The PDK used here is ASAP7 with modified .lib files: the timing, capacitance and power values were changed, while the .lef, .gds and wire RC files are unchanged. All results below are for the modified .lib, and differ from what the original PDK gives.

==> src/rtl/ntt_pass_scheduler.sv <==
// Pass/group sequencer for an N-point NTT/INTT on the 8-lane radix-8/4/2 datapath:
// generates per-cycle read/write lane addresses, bank selects, twiddle address and radix mode.
module ntt_pass_scheduler #(
  parameter int unsigned LOGN   = 8,
  parameter int unsigned DP_LAT = 2,
  parameter int unsigned RD_LAT = 1
) (
  input  logic              clk_i,
  input  logic              rst_i,
  input  logic              start_i,
  input  logic              ntt_intt_mode_i,
  output logic              busy_o,
  output logic              done_o,
  output logic              rd_en_o,
  output logic [8*LOGN-1:0] rd_addr_o,
  output logic              rd_bank_o,
  output logic              wr_en_o,
  output logic [8*LOGN-1:0] wr_addr_o,
  output logic              wr_bank_o,
  output logic [LOGN-1:0]   tw_addr_o,
  output logic [1:0]        select_mode_o,
  output logic              ntt_intt_mode_out_o,
  output logic              result_bank_o
);

  localparam int unsigned Lat     = RD_LAT + DP_LAT;
  localparam int unsigned NumPass = (LOGN + 2) / 3;
  localparam int unsigned KLast   = LOGN - 3 * (NumPass - 1);
  localparam int unsigned GrpW    = (LOGN > 3) ? LOGN - 3 : 1;
  localparam int unsigned CntW    = (Lat > 1) ? $clog2(Lat) : 1;

  localparam logic [GrpW-1:0] GLast = GrpW'((1 << (LOGN - 3)) - 1);
  localparam logic [2:0]      PLast = 3'(NumPass - 1);
  localparam logic [CntW-1:0] CLast = CntW'(Lat - 1);
  localparam logic            RBank = 1'(NumPass % 2);

  typedef enum logic [2:0] {
    StIdle,
    StIssue,
    StDrain,
    StNext,
    StDone
  } state_e;

  state_e          state_q, state_d;
  logic [2:0]      p_q, p_d;
  logic [GrpW-1:0] g_q, g_d;
  logic [CntW-1:0] cnt_q, cnt_d;
  logic            mode_q, mode_d;
  logic            result_bank_q, result_bank_d;

  logic              busy_q, done_q, rd_en_q, rd_bank_q, wr_bank_q;
  logic [8*LOGN-1:0] rd_addr_q, rd_addr_d;
  logic [LOGN-1:0]   tw_addr_q, tw_addr_d;
  logic [1:0]        select_mode_q, select_mode_d;
  logic              issue_d, busy_d;

  logic              wr_v_q [Lat];
  logic [8*LOGN-1:0] wr_a_q [Lat];

  // Butterfly field of pass p holds lane bits j[k-1:0]; {g, j[2:k]} fills the rest MSB-first.
  function automatic logic [LOGN-1:0] lane_addr(input logic [2:0]      p,
                                                input logic [GrpW-1:0] g,
                                                input logic [2:0]      j);
    int unsigned     k, lo;
    logic [LOGN-1:0] w, jf, lo_mask;
    k         = (p == PLast) ? KLast : 32'd3;
    lo        = LOGN - 3 * 32'(p) - k;
    w         = LOGN'({g, j} >> k);
    lo_mask   = {LOGN{1'b1}} >> (LOGN - lo);
    jf        = LOGN'(j & (3'b111 >> (3 - k)));
    lane_addr = ((w >> lo) << (lo + k)) | (jf << lo) | (w & lo_mask);
  endfunction

  function automatic logic [1:0] radix_of(input logic [2:0] p);
    int unsigned k;
    k = (p == PLast) ? KLast : 32'd3;
    unique case (k)
      32'd3:   radix_of = 2'b10;
      32'd2:   radix_of = 2'b01;
      default: radix_of = 2'b00;
    endcase
  endfunction

  always_comb begin
    state_d       = state_q;
    p_d           = p_q;
    g_d           = g_q;
    cnt_d         = cnt_q;
    mode_d        = mode_q;
    result_bank_d = result_bank_q;
    unique case (state_q)
      StIdle: begin
        if (start_i) begin
          state_d = StIssue;
          p_d     = '0;
          g_d     = '0;
          mode_d  = ntt_intt_mode_i;
        end
      end
      StIssue: begin
        if (g_q == GLast) begin
          g_d     = '0;
          cnt_d   = '0;
          state_d = StDrain;
        end else begin
          g_d = g_q + GrpW'(1);
        end
      end
      StDrain: begin
        cnt_d = cnt_q + CntW'(1);
        if (cnt_q == CLast) begin
          state_d = (p_q == PLast) ? StDone : StNext;
        end
      end
      StNext: begin
        p_d     = p_q + 3'd1;
        g_d     = '0;
        state_d = StIssue;
      end
      StDone:  state_d = StIdle;
      default: state_d = StIdle;
    endcase
    if (state_d == StDone) begin
      result_bank_d = RBank;
    end
  end

  always_comb begin
    issue_d   = (state_d == StIssue);
    busy_d    = (state_d != StIdle);
    rd_addr_d = '0;
    for (int unsigned j = 0; j < 8; j++) begin
      rd_addr_d[j*LOGN +: LOGN] = issue_d ? lane_addr(p_d, g_d, 3'(j)) : '0;
    end
    tw_addr_d = '0;
    if (issue_d) begin
      tw_addr_d = (LOGN > 3) ? LOGN'({p_d, g_d}) : LOGN'(p_d);
    end
    select_mode_d = busy_d ? radix_of(p_d) : 2'b00;
  end

  always_ff @(posedge clk_i) begin
    if (rst_i) begin
      state_q       <= StIdle;
      p_q           <= '0;
      g_q           <= '0;
      cnt_q         <= '0;
      mode_q        <= 1'b0;
      result_bank_q <= 1'b0;
      busy_q        <= 1'b0;
      done_q        <= 1'b0;
      rd_en_q       <= 1'b0;
      rd_addr_q     <= '0;
      rd_bank_q     <= 1'b0;
      wr_bank_q     <= 1'b0;
      tw_addr_q     <= '0;
      select_mode_q <= 2'b00;
      for (int unsigned i = 0; i < Lat; i++) begin
        wr_v_q[i] <= 1'b0;
        wr_a_q[i] <= '0;
      end
    end else begin
      state_q       <= state_d;
      p_q           <= p_d;
      g_q           <= g_d;
      cnt_q         <= cnt_d;
      mode_q        <= mode_d;
      result_bank_q <= result_bank_d;
      busy_q        <= busy_d;
      done_q        <= (state_d == StDone);
      rd_en_q       <= issue_d;
      rd_addr_q     <= rd_addr_d;
      rd_bank_q     <= busy_d ? p_d[0] : 1'b0;
      wr_bank_q     <= busy_d ? ~p_d[0] : 1'b0;
      tw_addr_q     <= tw_addr_d;
      select_mode_q <= select_mode_d;
      // Write-back pipe: the last stage is the registered write strobe/address.
      wr_v_q[0] <= rd_en_q;
      wr_a_q[0] <= rd_addr_q;
      for (int unsigned i = 1; i < Lat; i++) begin
        wr_v_q[i] <= wr_v_q[i-1];
        wr_a_q[i] <= wr_a_q[i-1];
      end
    end
  end

  assign busy_o              = busy_q;
  assign done_o              = done_q;
  assign rd_en_o             = rd_en_q;
  assign rd_addr_o           = rd_addr_q;
  assign rd_bank_o           = rd_bank_q;
  assign wr_en_o             = wr_v_q[Lat-1];
  assign wr_addr_o           = wr_a_q[Lat-1];
  assign wr_bank_o           = wr_bank_q;
  assign tw_addr_o           = tw_addr_q;
  assign select_mode_o       = select_mode_q;
  assign ntt_intt_mode_out_o = mode_q;
  assign result_bank_o       = result_bank_q;

endmodule

==> config.mk <==
export PLATFORM = asap7
export DESIGN_NAME = ntt_pass_scheduler
export DESIGN_NICKNAME = d
export VERILOG_FILES = /design/src/rtl/ntt_pass_scheduler.sv
export SDC_FILE = /design/constraint.sdc
export NUM_CORES = 1
export LEC_CHECK = 0
export BUFFER_PORTS_ARGS = -buffer_cell BUFx2_ASAP7_75t_R
export CORE_AREA = 1 1 12.3 12.5
export CORNER = WC
export CTS_CLUSTER_SIZE = 30
export DETAILED_ROUTE_END_ITERATION = 8
export DIE_AREA = 0 0 13.3 13.5
export PLACE_DENSITY = 0.75
export SLEW_MARGIN = 10
export SYNTH_ARGS = -nofsm -noshare
export SYNTH_HDL_FRONTEND = slang
export SYNTH_SLANG_ARGS = --single-unit
export WC_NLDM_LIB_FILES = /design/modified/asap7sc7p5t_AO_RVT_SS_nldm_211120.lib /design/modified/asap7sc7p5t_INVBUF_RVT_SS_nldm_220122.lib /design/modified/asap7sc7p5t_OA_RVT_SS_nldm_211120.lib /design/modified/asap7sc7p5t_SIMPLE_RVT_SS_nldm_211120.lib /design/modified/asap7sc7p5t_SEQ_RVT_SS_nldm_220123.lib
==> constraint.sdc <==
# times in ps, capacitances in fF
create_clock -name clk_i -period 705 [get_ports clk_i]
set_clock_uncertainty 15 [all_clocks]
set_input_delay 70.5 -clock clk_i [delete_from_list [all_inputs] [get_ports clk_i]]
set_output_delay 70.5 -clock clk_i [all_outputs]
set_load 2 [all_outputs]
==> asap7_excerpts/config.mk <==
# Excerpt of asap7/config.mk
# A value set with ?= is a default, which the design's own settings replace.
export DONT_USE_CELLS          = *x1p*_ASAP7* *xp*_ASAP7*
export DONT_USE_CELLS          += SDF* ICG*
export IO_PLACER_H             ?= M4
export IO_PLACER_V             ?= M5
export MIN_ROUTING_LAYER       ?= M2
export MIN_CLK_ROUTING_LAYER   ?= M4
export MAX_ROUTING_LAYER       ?= M7
==> asap7_excerpts/tech.lef <==
# Excerpt of asap7/lef/asap7_tech_1x_201209.lef
LAYER M1
  TYPE ROUTING ;
  DIRECTION VERTICAL ;
  PITCH 0.036 ;
  WIDTH 0.018 ;
END M1
LAYER M2
  TYPE ROUTING ;
  DIRECTION HORIZONTAL ;
  WIDTH 0.018 ;
  PITCH 0.045 0.036 ;
END M2
LAYER M3
  TYPE ROUTING ;
  DIRECTION VERTICAL ;
  PITCH 0.036 ;
  WIDTH 0.018 ;
END M3
LAYER M4
  TYPE ROUTING ;
  DIRECTION HORIZONTAL ;
  PITCH 0.048 ;
  WIDTH 0.024 ;
END M4
LAYER M5
  TYPE ROUTING ;
  DIRECTION VERTICAL ;
  PITCH 0.048 ;
  WIDTH 0.024 ;
END M5
LAYER M6
  TYPE ROUTING ;
  DIRECTION HORIZONTAL ;
  PITCH 0.064 ;
  WIDTH 0.032 ;
END M6
LAYER M7
  TYPE ROUTING ;
  DIRECTION VERTICAL ;
  PITCH 0.064 ;
  WIDTH 0.032 ;
  TYPE ROUTING ;
  DIRECTION VERTICAL ;
END M7
# Excerpt of asap7/lef/asap7sc7p5t_28_R_1x_220121a.lef
SITE asap7sc7p5t
  CLASS CORE ;
  SIZE 0.054 BY 0.270 ;
END asap7sc7p5t
==> asap7_excerpts/setRC.tcl <==
# Excerpt of asap7/setRC.tcl
# Resistance in kohm and capacitance in fF, per um of wire. Final timing uses extracted values instead.
set_layer_rc -layer M2 -resistance 4.62311E-02 -capacitance 1.84542E-01
set_layer_rc -layer M3 -resistance 3.63251E-02 -capacitance 1.53955E-01
set_layer_rc -layer M4 -resistance 2.03083E-02 -capacitance 1.89434E-01
set_layer_rc -layer M5 -resistance 1.93005E-02 -capacitance 1.71593E-01
set_layer_rc -layer M6 -resistance 1.18619E-02 -capacitance 1.76146E-01
set_layer_rc -layer M7 -resistance 1.25311E-02 -capacitance 1.47030E-01
set_wire_rc -signal -resistance 3.23151E-02 -capacitance 1.73323E-01
set_wire_rc -clock -resistance 5.13971E-02 -capacitance 1.44549E-01
==> asap7_excerpts/modified/cells.lib <==
/* Modified .lib (not the original ASAP7 values) */
/* An excerpt, not the whole library; the values are the modified ones that the flow read. It holds,
   for a selection of cell families, the type with the most instances after synthesis. It also
   covers part of the worst setup path after synthesis. Delay tables are given for some arcs of that
   path, cut to the rows and columns near its slews and loads. Further tables are examples, with
   their first few index points only. All files have the units and conditions of the first. Other
   cells, attributes and tables are omitted. */
/* /design/modified/asap7sc7p5t_AO_RVT_SS_nldm_211120.lib (modified) */
library (asap7sc7p5t_AO_RVT_SS_nldm_211120) {
  delay_model : table_lookup;
  capacitive_load_unit (1,ff);
  leakage_power_unit : "1pW";
  time_unit : "1ps";
  voltage_unit : "1V";
  input_threshold_pct_fall : 50;
  input_threshold_pct_rise : 50;
  nom_voltage : 0.63;
  output_threshold_pct_fall : 50;
  output_threshold_pct_rise : 50;
  slew_lower_threshold_pct_fall : 10;
  slew_lower_threshold_pct_rise : 10;
  slew_upper_threshold_pct_fall : 90;
  slew_upper_threshold_pct_rise : 90;
  lu_table_template (delay_template_7x7_x1) {
    variable_1 : input_net_transition;
    variable_2 : total_output_net_capacitance;
  }
  cell (AO21x1_ASAP7_75t_R) {
    area : 0.08748;
    leakage_power () {
      value : 1994.46;
    }
    pin (Y) {
      direction : output;
      function : "(A1 * A2) + (B)";
      timing () {
        related_pin : "A1";
        timing_sense : positive_unate;
        timing_type : combinational;
        cell_rise (delay_template_7x7_x1) {
          index_1 ("5, 10");
          index_2 ("0.72, 1.44");
          values ( \
            "20.6055, 24.9903", \
            "21.66, 26.0473" \
          );
        }
      }
    }
    pin (A1) {
      direction : input;
      capacitance : 0.735744;
      rise_capacitance : 0.735744;
      fall_capacitance : 0.725096;
    }
    pin (A2) {
      direction : input;
      capacitance : 0.7554;
      rise_capacitance : 0.75506;
      fall_capacitance : 0.7554;
    }
    pin (B) {
      direction : input;
      capacitance : 0.756672;
      rise_capacitance : 0.751238;
      fall_capacitance : 0.756672;
    }
  }
}
/* /design/modified/asap7sc7p5t_INVBUF_RVT_SS_nldm_220122.lib (modified) */
library (asap7sc7p5t_INVBUF_RVT_SS_nldm_211120) {
  lu_table_template (delay_template_7x7_x1) {
    variable_1 : input_net_transition;
    variable_2 : total_output_net_capacitance;
  }
  power_lut_template (power_template_7x7_x1) {
    variable_1 : input_transition_time;
    variable_2 : total_output_net_capacitance;
  }
  cell (BUFx2_ASAP7_75t_R) {
    area : 0.0729;
    leakage_power () {
      value : 3243.75;
    }
    pin (Y) {
      direction : output;
      function : "A";
      internal_power () {
        related_pin : "A";
        rise_power (power_template_7x7_x1) {
          index_1 ("5, 10, 20");
          index_2 ("1.44, 2.88");
          values ( \
            "0.204032, 0.213325", \
            "0.201211, 0.210193", \
            "0.195005, 0.202616" \
          );
        }
      }
    }
    pin (A) {
      direction : input;
      capacitance : 0.55715;
      rise_capacitance : 0.55715;
      fall_capacitance : 0.557013;
    }
  }
  cell (BUFx6f_ASAP7_75t_R) {
    area : 0.1458;
    pin (Y) {
      direction : output;
      function : "A";
      timing () {
        related_pin : "A";
        timing_sense : positive_unate;
        timing_type : combinational;
        cell_fall (delay_template_7x7_x1) {
          index_1 ("10, 20, 40, 80");
          index_2 ("2.88, 5.76");
          values ( \
            "23.8056, 26.9245", \
            "27.0797, 30.261", \
            "33.5475, 36.7504", \
            "43.0715, 46.5152" \
          );
        }
      }
    }
    pin (A) {
      direction : input;
      capacitance : 1.23116;
      rise_capacitance : 1.23116;
      fall_capacitance : 1.22982;
    }
  }
  cell (INVx1_ASAP7_75t_R) {
    area : 0.04374;
    leakage_power () {
      value : 770.802;
    }
    pin (Y) {
      direction : output;
      function : "!A";
      timing () {
        related_pin : "A";
        timing_sense : negative_unate;
        timing_type : combinational;
        cell_rise (delay_template_7x7_x1) {
          index_1 ("5, 10, 20");
          index_2 ("0.72, 1.44");
          values ( \
            "10.5322, 15.5007", \
            "12.4078, 17.4106", \
            "16.1226, 21.2305" \
          );
        }
      }
    }
    pin (A) {
      direction : input;
      capacitance : 0.746608;
      rise_capacitance : 0.746608;
      fall_capacitance : 0.745764;
    }
  }
}
/* /design/modified/asap7sc7p5t_OA_RVT_SS_nldm_211120.lib (modified) */
library (asap7sc7p5t_OA_RVT_SS_nldm_211120) {
  lu_table_template (delay_template_7x7_x1) {
    variable_1 : input_net_transition;
    variable_2 : total_output_net_capacitance;
  }
  cell (OA211x2_ASAP7_75t_R) {
    area : 0.11664;
    pin (Y) {
      direction : output;
      function : "(A1 * B * C) + (A2 * B * C)";
      timing () {
        related_pin : "A2";
        timing_sense : positive_unate;
        timing_type : combinational;
        cell_fall (delay_template_7x7_x1) {
          index_1 ("20, 40");
          index_2 ("1.44, 2.88");
          values ( \
            "61.8943, 69.0937", \
            "68.7346, 75.9335" \
          );
        }
      }
    }
    pin (A1) {
      direction : input;
      capacitance : 0.461568;
      rise_capacitance : 0.459055;
      fall_capacitance : 0.461568;
    }
    pin (A2) {
      direction : input;
      capacitance : 0.491031;
      rise_capacitance : 0.491031;
      fall_capacitance : 0.490572;
    }
    pin (B) {
      direction : input;
      capacitance : 0.372241;
      rise_capacitance : 0.372241;
      fall_capacitance : 0.367134;
    }
    pin (C) {
      direction : input;
      capacitance : 0.382659;
      rise_capacitance : 0.382659;
      fall_capacitance : 0.375634;
    }
  }
  cell (OA21x2_ASAP7_75t_R) {
    area : 0.10206;
    leakage_power () {
      value : 3044.73;
    }
    pin (Y) {
      direction : output;
      function : "(A1 * B) + (A2 * B)";
    }
    pin (A1) {
      direction : input;
      capacitance : 0.523265;
      rise_capacitance : 0.518498;
      fall_capacitance : 0.523265;
    }
    pin (A2) {
      direction : input;
      capacitance : 0.553782;
      rise_capacitance : 0.553782;
      fall_capacitance : 0.552988;
    }
    pin (B) {
      direction : input;
      capacitance : 0.54224;
      rise_capacitance : 0.54224;
      fall_capacitance : 0.536058;
    }
  }
}
/* /design/modified/asap7sc7p5t_SIMPLE_RVT_SS_nldm_211120.lib (modified) */
library (asap7sc7p5t_SIMPLE_RVT_SS_nldm_211120) {
  lu_table_template (delay_template_7x7_x1) {
    variable_1 : input_net_transition;
    variable_2 : total_output_net_capacitance;
  }
  power_lut_template (power_template_7x7_x1) {
    variable_1 : input_transition_time;
    variable_2 : total_output_net_capacitance;
  }
  cell (AND2x2_ASAP7_75t_R) {
    area : 0.08748;
    leakage_power () {
      value : 3952.31;
    }
    pin (Y) {
      direction : output;
      function : "(A * B)";
    }
    pin (A) {
      direction : input;
      capacitance : 0.456446;
      rise_capacitance : 0.456446;
      fall_capacitance : 0.445897;
    }
    pin (B) {
      direction : input;
      capacitance : 0.500196;
      rise_capacitance : 0.499686;
      fall_capacitance : 0.500196;
    }
  }
  cell (AND2x4_ASAP7_75t_R) {
    area : 0.1458;
    pin (Y) {
      direction : output;
      function : "(A * B)";
      timing () {
        related_pin : "A";
        timing_sense : positive_unate;
        timing_type : combinational;
        cell_fall (delay_template_7x7_x1) {
          index_1 ("20, 40");
          index_2 ("2.88, 5.76");
          values ( \
            "32.802, 37.3257", \
            "39.931, 44.4157" \
          );
        }
      }
    }
    pin (A) {
      direction : input;
      capacitance : 0.971869;
      rise_capacitance : 0.971869;
      fall_capacitance : 0.951931;
    }
    pin (B) {
      direction : input;
      capacitance : 0.93317;
      rise_capacitance : 0.932621;
      fall_capacitance : 0.93317;
    }
  }
  cell (NAND2x1_ASAP7_75t_R) {
    area : 0.08748;
    leakage_power () {
      value : 1162.69;
    }
    pin (Y) {
      direction : output;
      function : "(!A) + (!B)";
      timing () {
        related_pin : "A";
        timing_sense : negative_unate;
        timing_type : combinational;
        cell_rise (delay_template_7x7_x1) {
          index_1 ("5, 10, 20");
          index_2 ("0.72, 1.44, 2.88");
          values ( \
            "15.7, 20.6783, 30.4251", \
            "17.4246, 22.4456, 32.2328", \
            "21.1351, 26.1256, 35.9132" \
          );
        }
      }
    }
    pin (A) {
      direction : input;
      capacitance : 1.23936;
      rise_capacitance : 1.23936;
      fall_capacitance : 1.19584;
    }
    pin (B) {
      direction : input;
      capacitance : 1.23875;
      rise_capacitance : 1.23863;
      fall_capacitance : 1.23875;
    }
  }
  cell (NOR2x1_ASAP7_75t_R) {
    area : 0.08748;
    leakage_power () {
      value : 2231.67;
    }
    pin (Y) {
      direction : output;
      function : "(!A * !B)";
      timing () {
        related_pin : "A";
        timing_sense : negative_unate;
        timing_type : combinational;
        cell_rise (delay_template_7x7_x1) {
          index_1 ("5, 10");
          index_2 ("0.72, 1.44, 2.88");
          values ( \
            "11.2952, 15.0618, 22.5127", \
            "12.6172, 16.4117, 23.8933" \
          );
        }
      }
      internal_power () {
        related_pin : "B";
        rise_power (power_template_7x7_x1) {
          index_1 ("5, 10");
          index_2 ("0.72, 1.44");
          values ( \
            "0.207713, 0.210736", \
            "0.202144, 0.20577" \
          );
        }
      }
    }
    pin (A) {
      direction : input;
      capacitance : 0.921401;
      rise_capacitance : 0.89483;
      fall_capacitance : 0.921401;
    }
    pin (B) {
      direction : input;
      capacitance : 0.936541;
      rise_capacitance : 0.936541;
      fall_capacitance : 0.934852;
    }
  }
  cell (OR2x4_ASAP7_75t_R) {
    area : 0.11664;
    leakage_power () {
      value : 5251.38;
    }
    pin (Y) {
      direction : output;
      function : "(A) + (B)";
    }
    pin (A) {
      direction : input;
      capacitance : 0.499218;
      rise_capacitance : 0.490939;
      fall_capacitance : 0.499218;
    }
    pin (B) {
      direction : input;
      capacitance : 0.515509;
      rise_capacitance : 0.515509;
      fall_capacitance : 0.514785;
    }
  }
  cell (OR5x1_ASAP7_75t_R) {
    area : 0.11664;
    pin (Y) {
      direction : output;
      function : "(A) + (B) + (C) + (D) + (E)";
      timing () {
        related_pin : "C";
        timing_sense : positive_unate;
        timing_type : combinational;
        cell_fall (delay_template_7x7_x1) {
          index_1 ("20, 40, 80");
          index_2 ("0.72, 1.44, 2.88");
          values ( \
            "86.2588, 94.9492, 108.69", \
            "90.4214, 99.1379, 112.889", \
            "98.4165, 107.193, 120.92" \
          );
        }
      }
    }
    pin (A) {
      direction : input;
      capacitance : 0.512041;
      rise_capacitance : 0.512041;
      fall_capacitance : 0.509835;
    }
    pin (B) {
      direction : input;
      capacitance : 0.460823;
      rise_capacitance : 0.454213;
      fall_capacitance : 0.460823;
    }
    pin (C) {
      direction : input;
      capacitance : 0.459186;
      rise_capacitance : 0.450581;
      fall_capacitance : 0.459186;
    }
    pin (D) {
      direction : input;
      capacitance : 0.460542;
      rise_capacitance : 0.450407;
      fall_capacitance : 0.460542;
    }
    pin (E) {
      direction : input;
      capacitance : 0.49997;
      rise_capacitance : 0.488786;
      fall_capacitance : 0.49997;
    }
  }
}
/* /design/modified/asap7sc7p5t_SEQ_RVT_SS_nldm_220123.lib (modified) */
library (asap7sc7p5t_SEQ_RVT_SS_nldm_220123) {
  lu_table_template (delay_template_7x7) {
    variable_1 : input_net_transition;
    variable_2 : total_output_net_capacitance;
  }
  power_lut_template (passive_power_template_7x1) {
    variable_1 : input_transition_time;
  }
  cell (DFFHQNx1_ASAP7_75t_R) {
    area : 0.2916;
    leakage_power () {
      value : 3085.28;
    }
    pin (QN) {
      direction : output;
      function : "IQN";
      timing () {
        related_pin : "CLK";
        timing_sense : non_unate;
        timing_type : rising_edge;
        cell_fall (delay_template_7x7) {
          index_1 ("5, 10");
          index_2 ("2.88, 5.76");
          values ( \
            "98.459, 119.212", \
            "100.445, 121.204" \
          );
        }
      }
    }
    pin (CLK) {
      direction : input;
      capacitance : 0.549365;
      rise_capacitance : 0.549277;
      fall_capacitance : 0.549365;
      internal_power () {
        when : "(!D * !QN)";
        fall_power (passive_power_template_7x1) {
          index_1 ("5, 10");
          values ( \
            "0.726596, 0.72321" \
          );
        }
      }
    }
    pin (D) {
      direction : input;
      capacitance : 0.645413;
      rise_capacitance : 0.645413;
      fall_capacitance : 0.637948;
    }
    ff (IQN,IQNN) {
      clocked_on : "CLK";
      next_state : "!D";
    }
  }
}
The following results are with the modified .lib, not the original.
Use of the excerpt's cells after synthesis --
Cells by type:
- BUFx2 | number 121, area 8.821 um^2
- DFFHQNx1 | number 104, area 30.326 um^2
- INVx1 | number 69, area 3.018 um^2
- NOR2x1 | number 68, area 5.949 um^2
- AND2x2 | number 22, area 1.925 um^2
- AO21x1 | number 15, area 1.312 um^2
- OA21x2 | number 8, area 0.816 um^2
- NAND2x1 | number 6, area 0.525 um^2
- OR2x4 | number 5, area 0.583 um^2
- BUFx6f | number 4, area 0.583 um^2
- OA211x2 | number 4, area 0.467 um^2
- AND2x4 | number 1, area 0.146 um^2
- OR5x1 | number 1, area 0.117 um^2
- types not in the excerpt (20) | number 48, area 5.336 um^2
- all cells | number 476, area 59.924 um^2

Slew, load and delay along the worst setup path after synthesis --
Ideal clock, no wire load.
Launch: path kind reg-to-reg, clock arrival at the launching flip-flop 0.0 ps
Arcs:
- DFFHQNx1 | arc CLK -> QN, edge in and out rise -> fall, input transition 0.0 ps, load 3.85 fF, cell delay 103.4 ps
- OR5x1 | arc C -> Y, edge in and out fall -> fall, input transition 69.7 ps, load 0.49 fF, cell delay 93.6 ps
- OA211x2 | arc A2 -> Y, edge in and out fall -> fall, input transition 29.6 ps, load 0.55 fF, cell delay 60.7 ps
- OA21x2 | arc A2 -> Y, edge in and out fall -> fall, input transition 23.7 ps, load 3.40 fF, cell delay 56.9 ps
- AND2x4 | arc A -> Y, edge in and out fall -> fall, input transition 32.5 ps, load 0.88 fF, cell delay 34.1 ps
- OA211x2 | arc B -> Y, edge in and out fall -> fall, input transition 10.2 ps, load 1.23 fF, cell delay 63.2 ps
- BUFx6f | arc A -> Y, edge in and out fall -> fall, input transition 27.7 ps, load 2.19 fF, cell delay 28.8 ps
- OR3x2 | arc B -> Y, edge in and out fall -> fall, input transition 10.7 ps, load 0.64 fF, cell delay 62.5 ps
End of the path: arrival 503.2 ps, required time 678.2 ps, setup slack 175.0 ps

The following results are with the modified .lib, not the original.
==> qor.yml <==
run_status:
  status: "finished, final reports clean"
layout:
  multiInputGateArea_um2: 16.8
  nets: 516
  area_growth_pct: 10.0
  antenna_cells: 0
  fin_area_um2: 65.9
  regArea_um2: 30.3
  nFillCells: 597
  layout-drive-gt1-share_pct: 42.6
floorplanning:
  row_count: 42
  die_y_um: 13.5
  boundaryPins: 150
  die_area_um2: 180
  start_util_pct: 47.0
  die_w_um: 13.3
  core-area_um2: 127
placed_design:
  numPortBuffers: 149
  dp_hpwl_um: 704
  gp_congestion: 0.529
  placed_area_um2: 63.7
routing:
  route.detailed.drc: 0
  top_layer: "M5"
  dr.first_iter.drc_count: 52
  via_count: 3239
  wire_per_inst_um: 1.44
  wl_m2_um: 313
  m3_length_um: 400
  wl_m4_um: 98
  final_antenna_net_count: 0
  wl_um: 865
  first_pass_iters: 3
  vias_per_cell: 5.39
clocking:
  postCtsSetupRepairBufs: 0
  numCtsBuffers: 9
  ctsLongestPathBuffers: 2
  cts_root_buffer: "BUFx4"
  h-tree-depth: 3
  cts_resized: 0
  clkSlewWorstSetupHoldPaths_ps: 55
  cts_tree: "built"
  worst_skew_pair.late_latency_ps: 97
  clock_sinks: 104
  hold_buffers: 1
timing:
  slew_viol_final: 0
  finalCritPeriodShare_pct: 83.6
  max_freq_mhz: 1700
  worst_pin_slew_ps: 228
  final.setup.tns_ps: 0
  finalCriticalPeriod_ps: 589
  hold_viol: 0
  rsz0062_at_grt: "no"
  maxSlewHeadroom_pct: 28.8
  setup_viol: 0
synth:
  syn_area_per_cell_um2: 0.126
  synth_most_common_cell: "BUFx2"
  synth_seq_area_share_pct: 50.6
  syn_nets: 480
  ys_types: 33
  ys_ff_latch: 104
  synthArstFlopShare_pct: 0
  yosys_warnings: 3
  synth_flop_cell: "DFFHQNx1"
  synth_top_area_cell: "DFFHQNx1"
  post_synth_most_frequent_cells: "BUFx2 (121), DFFHQNx1 (104), INVx1 (69)"
  synth_area_um2: 59.9
  synth_area_leaders: "DFFHQNx1 (51%), BUFx2 (15%), NOR2x1 (9.9%), INVx1 (5.0%), AND2x2 (3.2%)"
  synth_top_area_share_pct: 50.6
  syn_inst: 476
grt:
  grt_max_degree: 45
  overflow: 0
  grt_pass1_wl_um: 1340
  grt_usage_pct: 5.81
  grt_pass1_vias: 3101
pwr:
  vdd_drop_max_v: 0.00298
  p_per_area_nw_per_um2: 5170
  power.leakage_nw: 1320
setup_path:
  required_ps: 783
  start_kind: "flip-flop"
  worstSetupEndpointType: "flip-flop"
  worstPathMaxFanout: 22
  crit_type: "reg2reg"
  arrival_ps: 667
hold_path:
  hold_class: "in2reg"
run:
  maxCapViolCount: 0
-- layer usage --
layer | vias up | global-route usage, %
M5 | 0 | 2.51
M1 | 1398 | -
M3 | 204 | 11.7
M2 | 1569 | 11.0
M7 | - | 0
M6 | 0 | 0
M4 | 68 | 3.38
-- power breakdown --
group / leakage (nW) / switching [W] / internal (W)
clock network: 42.3 / 0.0000602 / 0.0000341
registers: 261 / 0.00000147 / 0.000224
logic: 1010 / 0.0000104 / 0.00000912
-- layout by cell type, fill, tap and decap left out, types with 2 or more instances in the layout --
cell type  Yosys  routed
OR3x1          5       5
AO21x1        15      15
AOI21x1        3       3
OR2x4          5       5
NAND2x1        6       6
OR2x2          4       4
OAI21x1        3       3
AND2x2        22      22
AO32x1         3       3
OA21x2         8       8
BUFx4          0       9
AND3x1        14      14
INVx8          0       2
NOR2x1        68      68
BUFx2        121     150
OA211x2        4       4
OA22x2         2       2
BUFx3          0       2
DFFHQNx1     104     104
AOI211x1       2       2
INVx1         69      69
-- metrics by stage --
| stage | total power (W) | utilization (%) | worst slack (ps) | cells | hold slack [ps] |
|---|---|---|---|---|---|
| detailed placement | 0.000256 | 50.0 | 125 | 584 | 58.9 |
| finish | 0.000341 | 51.8 | 116 | 601 | 5.97 |
| CTS | 0.000343 | 51.8 | 115 | 601 | 3.98 |
| floorplan | 0.000254 | - | 175 | 476 | 58.5 |
| global placement | 0.000256 | 50.0 | 130 | 584 | 58.5 |
| global route | 0.000348 | 51.8 | 99.6 | 601 | 0.881 |
-- kinds of logic (layout without fill, tap and decap cells) --
logic type,count (synthesis),in the layout,synth area share [%]
buffers and inverters,197,238,21.3
AND/OR/NAND/NOR,132,132,20.0
flip-flops,104,104,50.6
AO/OA/AOI/OAI,43,43,8.13
-- final cells by class --
class                   instances  share of cell area, %
flip-flops and latches        104                   46.0
clock buffers                   9                   1.39
inverters                      70                   4.67
multi-input cells             175                   25.5
repair buffers                152                   16.9
well taps                      84                   3.72
clock inverters                 7                   1.86
-- path summary, 6_finish.rpt --
path	start	endpoint	slack, ps	cells after the start
min reg2reg	wr_a_q[0][26]$_SDFF_PP0_	wr_a_q[0][90]$_SDFF_PP0_	50	1
min	ntt_intt_mode_i	ntt_intt_mode_out_o$_SDFFE_PP0P_	6	2
max reg2reg	g_q[1]$_SDFF_PP0_	rd_addr_o[58]$_SDFF_PP0_	116	6
max	g_q[1]$_SDFF_PP0_	rd_addr_o[58]$_SDFF_PP0_	116	6
-- flip-flops by register name, indices dropped and copies added (netlist names) --
name	count
busy_o	1
cnt_q	2
g_q	5
ntt_intt_mode_out_o	1
p_q	3
rd_addr_o	18
rd_bank_o	1
rd_en_o	1
result_bank_o	1
select_mode_o	2
state_q	3
tw_addr_o	8
wr_a_q	54
wr_bank_o	1
wr_v_q	3
-- critical path: stages, from the launching register on --
cell and delay [ps]:
DFFHQNx1 128, OR5x1 96, OA211x2 61, OA21x2 91, AND2x4 53, OA211x2 71
OR3x2 70
Power figures use the tool's default switching activity.
